--- config.mk ---
export PLATFORM = ihp-sg13g2
export DESIGN_NAME = signed_divider_seq
export DESIGN_NICKNAME = d
export VERILOG_FILES = /design/src/rtl/signed_divider_seq.sv
export SDC_FILE = /design/constraint.sdc
export NUM_CORES = 1
export LEC_CHECK = 0
export ABC_AREA = 0
export BUFFER_PORTS_ARGS = -buffer_cell sg13g2_buf_2
export CORE_MARGIN = 20
export CORE_UTILIZATION = 30
export CTS_BUF_LIST = sg13g2_buf_2 sg13g2_buf_4 sg13g2_buf_8
export DETAILED_ROUTE_END_ITERATION = 7
export GPL_TIMING_DRIVEN = 0
export HOLD_SLACK_MARGIN = 0.06
export PLACE_DENSITY = 0.59
export SLEW_MARGIN = 20
export SYNTH_ARGS = -nofsm -noshare
export SYNTH_HDL_FRONTEND = slang
export SYNTH_SLANG_ARGS = --single-unit
--- constraint.sdc ---
create_clock -name clk -period 1.5 [get_ports clk]
set_input_delay 0.3 -clock clk [delete_from_list [all_inputs] [get_ports clk]]
set_output_delay 0.3 -clock clk [all_outputs]
set_load 0.1 [all_outputs]
--- src/rtl/signed_divider_seq.sv ---
// Sequential truncating signed divider (restoring, one quotient bit per clk).
// Latency: result and ready appear N+2 edges after the edge that samples start.
// Backpressure: none; start restarts at any time and DONE holds its result.
// Optional build macro: DIVIDER_DBZ_DETECT_EN (divide-by-zero short cut and dbz flag).
module signed_divider_seq #(
  parameter int N = 8
) (
  input  logic         clk,
  input  logic         rst,
  input  logic         start,
  input  logic [N-1:0] A,
  input  logic [N-1:0] B,
  output logic [N-1:0] Quotient,
  output logic [N-1:0] Remainder,
  output logic         ready,
  output logic         busy,
  output logic         dbz
);

  localparam int CW = $clog2(N + 1);

  typedef enum logic [1:0] {IDLE, ITER, FIX, DONE} state_t;

  state_t         state_q;
  // Dividend magnitude; quotient bits shift in from the LSB as dividend bits leave the MSB.
  logic [N-1:0]   a_q;
  logic [N-1:0]   b_q;
  // Partial remainder is N+1 bits so the trial subtraction sign is always visible.
  logic [N:0]     rem_q;
  logic [CW-1:0]  cnt_q;
  logic           sign_a_q;
  logic           sign_q_q;
  logic [N-1:0]   quo_q;
  logic [N-1:0]   rmd_q;

  logic [N-1:0]   a_abs;
  logic [N-1:0]   b_abs;
  logic [N:0]     rem_sh;
  logic [N:0]     diff;
  logic [N:0]     rem_d;
  logic [N-1:0]   a_d;

  // Operand magnitudes; -2^(N-1) maps to 2^(N-1), which still fits as unsigned N bits.
  always_comb begin
    a_abs = A[N-1] ? -A : A;
    b_abs = B[N-1] ? -B : B;
  end

  // One restoring step: shift, trial-subtract, keep or restore.
  always_comb begin
    rem_sh = {rem_q[N-1:0], a_q[N-1]};
    diff   = rem_sh - {1'b0, b_q};
    if (diff[N]) begin
      rem_d = rem_sh;
      a_d   = {a_q[N-2:0], 1'b0};
    end else begin
      rem_d = diff;
      a_d   = {a_q[N-2:0], 1'b1};
    end
  end

`ifdef DIVIDER_DBZ_DETECT_EN
  logic dbz_q;

  // Control FSM and datapath registers, with the divide-by-zero short cut.
  always_ff @(posedge clk or posedge rst) begin
    if (rst) begin
      state_q  <= IDLE;
      a_q      <= '0;
      b_q      <= '0;
      rem_q    <= '0;
      cnt_q    <= '0;
      sign_a_q <= 1'b0;
      sign_q_q <= 1'b0;
      quo_q    <= '0;
      rmd_q    <= '0;
      dbz_q    <= 1'b0;
    end else if (start) begin
      a_q      <= a_abs;
      b_q      <= b_abs;
      rem_q    <= '0;
      cnt_q    <= '0;
      sign_a_q <= A[N-1];
      sign_q_q <= A[N-1] ^ B[N-1];
      if (B == '0) begin
        quo_q   <= '1;
        rmd_q   <= A;
        dbz_q   <= 1'b1;
        state_q <= DONE;
      end else begin
        dbz_q   <= 1'b0;
        state_q <= ITER;
      end
    end else begin
      case (state_q)
        ITER: begin
          if (cnt_q == CW'(N)) begin
            state_q <= FIX;
          end else begin
            rem_q <= rem_d;
            a_q   <= a_d;
            cnt_q <= cnt_q + 1'b1;
          end
        end
        FIX: begin
          quo_q   <= sign_q_q ? -a_q : a_q;
          rmd_q   <= sign_a_q ? -rem_q[N-1:0] : rem_q[N-1:0];
          state_q <= DONE;
        end
        default: state_q <= state_q;
      endcase
    end
  end

  assign dbz = dbz_q;
`else
  // Control FSM and datapath registers; B=0 simply runs the normal iteration.
  always_ff @(posedge clk or posedge rst) begin
    if (rst) begin
      state_q  <= IDLE;
      a_q      <= '0;
      b_q      <= '0;
      rem_q    <= '0;
      cnt_q    <= '0;
      sign_a_q <= 1'b0;
      sign_q_q <= 1'b0;
      quo_q    <= '0;
      rmd_q    <= '0;
    end else if (start) begin
      a_q      <= a_abs;
      b_q      <= b_abs;
      rem_q    <= '0;
      cnt_q    <= '0;
      sign_a_q <= A[N-1];
      sign_q_q <= A[N-1] ^ B[N-1];
      state_q  <= ITER;
    end else begin
      case (state_q)
        ITER: begin
          // N working edges, then one edge that hands over to FIX.
          if (cnt_q == CW'(N)) begin
            state_q <= FIX;
          end else begin
            rem_q <= rem_d;
            a_q   <= a_d;
            cnt_q <= cnt_q + 1'b1;
          end
        end
        FIX: begin
          quo_q   <= sign_q_q ? -a_q : a_q;
          rmd_q   <= sign_a_q ? -rem_q[N-1:0] : rem_q[N-1:0];
          state_q <= DONE;
        end
        default: state_q <= state_q;
      endcase
    end
  end

  assign dbz = 1'b0;
`endif

  // Status flags are pure decodes of the state register.
  assign ready     = (state_q == DONE);
  assign busy      = (state_q == ITER) || (state_q == FIX);
  assign Quotient  = quo_q;
  assign Remainder = rmd_q;

endmodule

## Word level (Yosys, flattened, before mapping)

Cells that the tools add are included.

- Bits in registers: 48
- Bits of input ports: 19
- Logic and storage cells: 47

- Add/subtract/negate cells: 6
- Equal/unequal tests: 6
- Multiplexer cells: 18
- Bitwise operators: 2
- Reductions and logical operators: 6

Operators with widths:

| kind | count |
|---|---|
| 8-bit two-way mux | 11 |
| 8-bit negation | 4 |
| 4-bit two-way mux | 3 |
| 9-bit by 8-bit subtractor with 9-bit output | 1 |
| 2-bit AND reduction | 3 |
| 4-bit by 1-bit adder with 4-bit output, second input constant | 1 |
| 2-bit == test, second input constant | 2 |
| 4-bit == test, second input constant | 1 |
| 2-bit two-way mux | 2 |
| 2-bit case mux with 2 select lines | 1 |
| 3-bit != test, second input constant | 1 |
| 3-bit nonzero test | 1 |
| 2-bit by 1-bit == test with 1-bit output, second input constant | 1 |
| 2-bit != test, second input constant | 1 |
| 2-bit nonzero test | 1 |
| 1-bit logical OR | 1 |
| 1-bit two-way mux | 1 |
| 1-bit NOT | 1 |
| 1-bit bitwise XOR | 1 |

## Depth between registers and ports, before layout

Gate-level depths: netlist (run 1).

- Depth in word-level cells: 5
- Depth in mapped cells: 9
- Depth with buffers taken out: 7

## Worst setup path after synthesis (run 1)

OpenSTA, ideal clock, no wires.

- Kind: reg-to-reg
- Start point: register rem_q[0]
- End point: register rem_q[0]
- Setup time: 121 ps
- Arrival time: 1218 ps
- Setup slack: 162 ps
- Stages on the path, launching flop included: 10
- Buffers on the path: 2
- Cells stage by stage: dfrbpq_1 > buf_8 > nor2b_2 > a221oi_1 > nor4_2 > nor3_1 > or4_2 > buf_8 > a21o_1 > nand3_1

- Word-level cells in the longest chain between the ends: 5

Ends and longest elaborated chain:

| element | line | text |
|---|---|---|
| start, declared | 29 | `logic [N:0] rem_q;` |
| start signal, assigned | 144 | `rem_q <= rem_d;` |
| 9-bit by 8-bit subtractor with 9-bit output | 52 | `diff = rem_sh - {1'b0, b_q};` |
| 8-bit two-way mux | 53 | `if (diff[N]) begin` |
| 8-bit two-way mux | 141 | `if (cnt_q == CW'(N)) begin` |
| 8-bit two-way mux | 138 | `case (state_q)` |
| 8-bit two-way mux | 129 | `end else if (start) begin` |

Every way passes these cells. The select of a mux whose other input is x is not followed.
A chain may end at the register's enable or synchronous reset.

## Worst setup path in the final report (run 1)

- Start point: register rem_q[1]
- End point: register rem_q[5]

The elaborated chain is that of the path after synthesis.

==> results of run 1 <==
## final cells by class
class                   instances  area share [%]
plain buffers                  19            3.58
inverters                      14            1.18
tie cells                       1           0.113
flip-flops and latches         48            36.7
repair buffers                 75            11.3
clock buffers                   9            2.03
multi-input cells             268            45.0
## power by group through the flow
stage	Combinational [mW]	Sequential (mW)	Clock, mW
after floorplan	0.807	2.06	0
after detailed placement	1.08	2.04	0
after global routing	1.47	2.04	0.555
after global placement	1.03	2.04	0
after CTS	1.22	2.02	0.514
final	1.35	2.03	0.493
## routing by layer
layer	GRT usage (%)	up-vias	wire, um
Metal1	-	1402	-
Metal2	11.6	1183	5900
Metal3	8.27	49	4880
Metal4	0	0	206
Metal5	0	-	0
## state kept, by name (all words and copies together), names as in the netlist
name,flops
a_q,8
Quotient,8
cnt_q,4
sign_q_q,1
rem_q,8
state_q,2
Remainder,8
b_q,8
sign_a_q,1
## synth_stat cells (2+ instances only)
| library cell | instances | area (um^2) |
|---|---|---|
| dfrbpq_1 | 48 | 2350 |
| a21oi_1 | 34 | 308 |
| nor2_1 | 32 | 232 |
| xnor2_1 | 26 | 377 |
| nor2b_1 | 23 | 209 |
| o21ai_1 | 22 | 200 |
| nand2_1 | 20 | 145 |
| nand3_1 | 19 | 172 |
| nand2b_1 | 17 | 154 |
| mux2_1 | 15 | 272 |
| inv_1 | 14 | 76.2 |
| xor2_1 | 12 | 174 |
| buf_1 | 11 | 79.8 |
| nor3_1 | 11 | 99.8 |
| a21o_1 | 8 | 102 |
| a221oi_1 | 7 | 102 |
| buf_8 | 6 | 142 |
| nand4_1 | 3 | 32.7 |
| a22oi_1 | 2 | 21.7 |
| and2_1 | 2 | 18.1 |
| and3_1 | 2 | 25.4 |
| buf_2 | 2 | 18.1 |
| nand3b_1 | 2 | 25.4 |
| nor4_1 | 2 | 21.8 |
| or3_1 | 2 | 25.4 |
## how the worst min path moves through the flow
stage	from	to	slack, ns
detailed placement	Remainder[3]	Remainder[3]	0.29
floorplan	b_q[7]	b_q[7]	0.30
global placement	Remainder[1]	Remainder[1]	0.30
global route	A[0]	a_q[0]	0.24
finish	A[0]	a_q[0]	0.26
CTS	A[0]	a_q[0]	0.25
## cell families after synthesis
| logic type | after synthesis | synth area share [%] |
|---|---|---|
| other cells | 1 | 0.132 |
| compound gates | 73 | 13.3 |
| flops | 48 | 42.6 |
| buf+inv | 34 | 5.98 |
| simple gates | 141 | 22.7 |
| mux | 16 | 5.29 |
| xor+xnor | 38 | 10.0 |
## cells in the final DEF, fill, tap and decap left out, types with 6 or more instances in the layout
cell      synthesis  routed
nor2_1           32      30
a221oi_1          7       7
nand2b_1         17      15
xnor2_1          26      26
nor2b_1          23      21
xor2_1           12      12
buf_2             2      39
dfrbpq_1         48      42
mux2_1           15      15
inv_1            14      14
a21o_1            8       8
o21ai_1          22      22
nand3_1          19      19
nor3_1           11       8
dfrbpq_2          0       6
a21oi_1          34      32
buf_4             1      11
nand2_1          20      20
buf_8             6       7
buf_1            11      44
## worst min-delay path, stage by stage
cell and delay [ns]:
buf_2 0.08, nand2_1 0.04, o21ai_1 0.04
## timing repair
| item | in CTS | in global routing |
|---|---|---|
| gates resized for setup | 18 | 17 |
| endpoints found under the setup margin | 18 | 16 |
| hold endpoints to repair | 0 | 0 |
| gates cloned | 0 | 0 |
| pin swaps | 7 | 11 |
| hold buffers | 0 | 0 |
| setup buffers | 5 | 10 |
## through the flow
stage	setup WS [ns]	total power, mW
floorplan	0.153	2.87
global placement	-0.231	3.06
detailed placement	-0.386	3.12
CTS	-0.0149	3.75
global route	-0.0727	4.06
finish	0.00792	3.87
==> impl_metrics.yaml, run 1 <==
cells_and_area:
  fill_cells: 1172
  area.sequential_um2: 2360
  layout.cells.non_filler: 434
  finish.utilization_pct: 35.9
  areaGrowthSynthToFinish_pct: 16.6
  diodes: 0
  multiInputGateArea_um2: 2900
  final_cell_area_um2: 6430
  final_nets: 455
  drive_gt1_share_pct: 18.9
route:
  wl_per_cell_um: 25.3
  viasPerCell: 6.07
  routed-via-count: 2634
  drt_iter0_markers: 168
  firstDrtPassIters: 4
  ant_nets: 0
  drt_wl_total_mm: 11.0
  drc: 0
floorplan:
  taps: 0
  coreArea_um2: 17900
  die_area_um2: 30800
  rows: 35
  die_w_um: 176
  boundaryPins: 38
  die_h_um: 176
  start_util_pct: 30.8
flow_run:
  drv_cap: 0
grt:
  antenna_found_initial: 0
  track_usage_pct: 4.89
  grt_pass1_wl_mm: 17.3
  grt_max_degree: 9
  grt_pass1_vias: 2752
  overflow: 0
run_status:
  status: "finished clean"
cts:
  cts_inserted_buffers: 9
  cts_sinks: 48
  cts_tree: "done"
  h-tree-depth: 3
  path_clk_slew_ns: 0.05
  insertion_delay_ns: 0.24
  cts.path.max_buffers: 2
  clock-root-buffer: "buf_4"
timing:
  fin_crit_ns: 1.49
  slew_headroom_pct: 86.6
  fin_crit_sh_pct: 99.5
  drv_slew: 0
  grt_setup_unrepaired: "true"
  fmax_ghz: 0.670
  tightest_slew_ns: 0.337
  setup_violations: 0
  hold_slack_ns: 0.256
  drv_fanout: 0
  fin_skew_ns: 0.00920
  fin_tns_setup_ns: 0
  finalHoldViolations: 0
setup_path:
  worst_ep_required_time_ns: 1.61
  cp-end-kind: "flop"
  cp.arrival_ns: 1.60
  cp.depth: 10
  worst_setup_path_start_kind: "flop"
  r2r_end: "rem_q[5]"
  rr_startpoint: "rem_q[1]"
  max_stage_delay_ns: 0.21
  cp_cell_sequence: "buf_8 -> buf_1 -> inv_1 -> a221oi_1 -> buf_2 -> a21o_1 -> o21ai_1 -> or4_1 -> and4_2 -> nor3_2"
  path_class: "reg -> reg"
  crit_family: "simple AND/OR/NAND/NOR gates"
  crit_fanout: 7
  crit_start: "rem_q[1]"
  critPathBufInv: 4
  r2r_cells: 10
  cp-endpoint: "rem_q[5]"
  cp_slowest_cell: "dfrbpq_2"
  r2r_slack_ns: 0.008
synth:
  synthDistinctLibCells: 34
  synth_nets: 370
  synth-seq-area-share_pct: 42.6
  yosysWarnings: 1
  synth_seq_cells: 48
  syn_avg_cell_area_um2: 15.7
  ys.flop_type: "dfrbpq_1"
  syn_area_um2: 5520
  netlist_instances: 351
pwr:
  pwr_density_cell_nw_per_um2: 602
  ir_drop_v: 0.00962
  p_sw_share_pct: 26.7
  combinationalPowerShare_pct: 34.9
  p_clk_share_pct: 12.7
  power.net_switching_mw: 1.04
  seqPwrFrac_pct: 52.4
  leakagePower_nw: 746
  power.internal_mw: 2.84
placement:
  dp_hpwl_mm: 8.53
  port_buffers: 34
  place_area_um2: 6010
  dp.cells: 411
  gp_congestion: 0.490
worst_hold_path:
  whs_path_depth: 3
  hold_class: "in -> reg"
Note: power is estimated with default switching activity, not from simulation.
==> inputs of run 2 (changes only) <==
--- a/config.mk
+++ b/config.mk
@@ -7,13 +7,13 @@
 export LEC_CHECK = 0
 export ABC_AREA = 0
 export BUFFER_PORTS_ARGS = -buffer_cell sg13g2_buf_2
-export CORE_MARGIN = 20
-export CORE_UTILIZATION = 30
+export CORE_UTILIZATION = 60
 export CTS_BUF_LIST = sg13g2_buf_2 sg13g2_buf_4 sg13g2_buf_8
 export DETAILED_ROUTE_END_ITERATION = 7
 export GPL_TIMING_DRIVEN = 0
 export HOLD_SLACK_MARGIN = 0.06
-export PLACE_DENSITY = 0.59
+export PLACE_DENSITY = 0.95
+export RECOVER_POWER = 25
 export SLEW_MARGIN = 20
 export SYNTH_ARGS = -nofsm -noshare
 export SYNTH_HDL_FRONTEND = slang
==> impl_metrics.yaml, run 2 (synthesis results as in run 1) <==
setup_path:
  r2r_end: "rem_q[0]"
  r2r_cells: 12
  path_class: "reg -> reg"
  rr_startpoint: "rem_q[1]"
  worst_ep_required_time_ns: 1.60
  r2r_slack_ns: -0.1
  crit_start: "rem_q[1]"
  cp_cell_sequence: "buf_8 -> buf_16 -> or2_1 -> a221oi_1 -> nor4_2 -> buf_2 -> and3_1 -> or4_2 -> buf_8 -> buf_16 -> nand4_1 -> nand3_1"
  max_stage_delay_ns: 0.27
  crit_fanout: 8
  cp-end-kind: "flop"
  worst_setup_path_start_kind: "flop"
  cp_slowest_cell: "or4_2"
  cp.arrival_ns: 1.69
floorplan:
  die_h_um: 131
  coreArea_um2: 8670
  rows: 24
  taps: 0
  boundaryPins: 38
  die_w_um: 131
  die_area_um2: 17100
  start_util_pct: 63.7
timing:
  slew_headroom_pct: 87.6
  setup_violations: 8
  hold_slack_ns: 0.273
  tightest_slew_ns: 0.311
  finalHoldViolations: 0
  fin_crit_sh_pct: 107
  fin_crit_ns: 1.60
  drv_fanout: 0
  final.setup.worst_slack_ns: -0.0985
  grt_setup_unrepaired: "true"
  fmax_ghz: 0.626
  drv_slew: 0
  fin_tns_setup_ns: -0.438
  fin_skew_ns: 0.00583
route:
  firstDrtPassIters: 5
  wl_per_cell_um: 24.9
  ant_nets: 0
  drc: 0
  drt_iter0_markers: 237
  routed-via-count: 2692
  drt_wl_total_mm: 10.7
  viasPerCell: 6.26
placement:
  dp_hpwl_mm: 8.06
  port_buffers: 34
  place_area_um2: 6010
  post-place-ws_ns: -0.337
  dp.cells: 410
  gp_congestion: 0.489
run_status:
  status: "finished, violations left"
  violations: "negative setup slack"
pwr:
  power.net_switching_mw: 1.01
  combinationalPowerShare_pct: 34.3
  power.internal_mw: 2.80
  ir_drop_v: 0.0127
  leakagePower_nw: 190
  seqPwrFrac_pct: 53.1
  p_total_mw: 3.81
  pwr_density_cell_nw_per_um2: 598
  p_clk_share_pct: 12.5
  p_sw_share_pct: 26.6
cells_and_area:
  layout.cells.non_filler: 430
  multiInputGateArea_um2: 2880
  fill_cells: 369
  diodes: 0
  layout_commonest_cell: "dfrbpq_1"
  mostFrequentLayoutCells: "dfrbpq_1, buf_1, buf_2"
  drive_gt1_share_pct: 16.7
  final_cell_area_um2: 6370
  finish.utilization_pct: 73.5
  area.sequential_um2: 2360
  areaGrowthSynthToFinish_pct: 15.5
  final_nets: 451
worst_hold_path:
  holdCritStartpoint: "A[0]"
  hold_end: "a_q[0]"
  hold_class: "in -> reg"
  whs_path_depth: 3
grt:
  grt_pass1_wl_mm: 16.8
  grt_pass1_vias: 2701
  overflow: 0
  grt_max_degree: 9
  track_usage_pct: 8.57
  antenna_found_initial: 0
cts:
  h-tree-depth: 3
  cts_inserted_buffers: 9
  clock-root-buffer: "buf_4"
  cts_sinks: 48
  hold_buffers: 0
  cts_tree: "done"
  path_clk_slew_ns: 0.04
  cts.path.max_buffers: 2
  insertion_delay_ns: 0.23
flow_run:
  drv_cap: 0
[run 2: cell types whose count changed in the layout (fill, tap and decap cells not counted), moves of 2 or more]
| cell | delta |
|---|---|
| dfrbpq_1 | +4 |
| buf_1 | -3 |
| nor2b_2 | -2 |
| dfrbpq_2 | -4 |
| nor2b_1 | +2 |
[run 2: worst max-delay path by stage]
stage                   end  cells after the start  slack [ns]
6_report           rem_q[0]                     12        -0.1
3_3_place_gp   Remainder[7]                      2       -0.15
5_1_grt            rem_q[5]                     12       -0.17
2_1_floorplan   Quotient[0]                      1        0.15
4_1_cts            rem_q[3]                     10       -0.09
3_5_place_dp       rem_q[0]                     11       -0.34
[run 2: critical path, delay by kind of cell (launching register included)]
| family | cells | cell delay (ns) |
|---|---|---|
| buffers and inverters | 5 | 0.42 |
| DFF | 1 | 0.19 |
| and+or+nand+nor | 6 | 0.71 |
| AOI/OAI and AO/OA | 1 | 0.15 |
[run 2: area by class of cell]
class	count	area share, %
Multi-Input combinational cell	268	45.2
Sequential cell	48	37.0
Timing Repair Buffer	70	10.5
Buffer	20	3.99
Clock buffer	9	2.05
Inverter	14	1.20
Tie cell	1	0.114
[run 2: repair_timing]
action | in CTS | in global routing
endpoints found under the hold margin | 0 | 0
resized for setup | 13 | 8
pin swaps | 3 | 4
setup buffers | 2 | 9
endpoints found under the setup margin | 11 | 16
[run 2: power groups by stage]
stage,clock network (mW),logic [mW],registers (mW)
after floorplan,0,0.807,2.06
after CTS,0.494,1.23,2.02
after global routing,0.534,1.41,2.04
final,0.477,1.31,2.03
after detailed placement,0,1.07,2.04
after global placement,0,0.998,2.03
[run 2: layer usage]
| metal | routed length [um] | GRT usage [%] | share of wire, % |
|---|---|---|---|
| Metal2 | 5480 | 22.6 | 51 |
| Metal5 | 23 | 0 | 0.21 |
| Metal3 | 4370 | 12.3 | 41 |
| Metal4 | 830 | 0.903 | 7.8 |
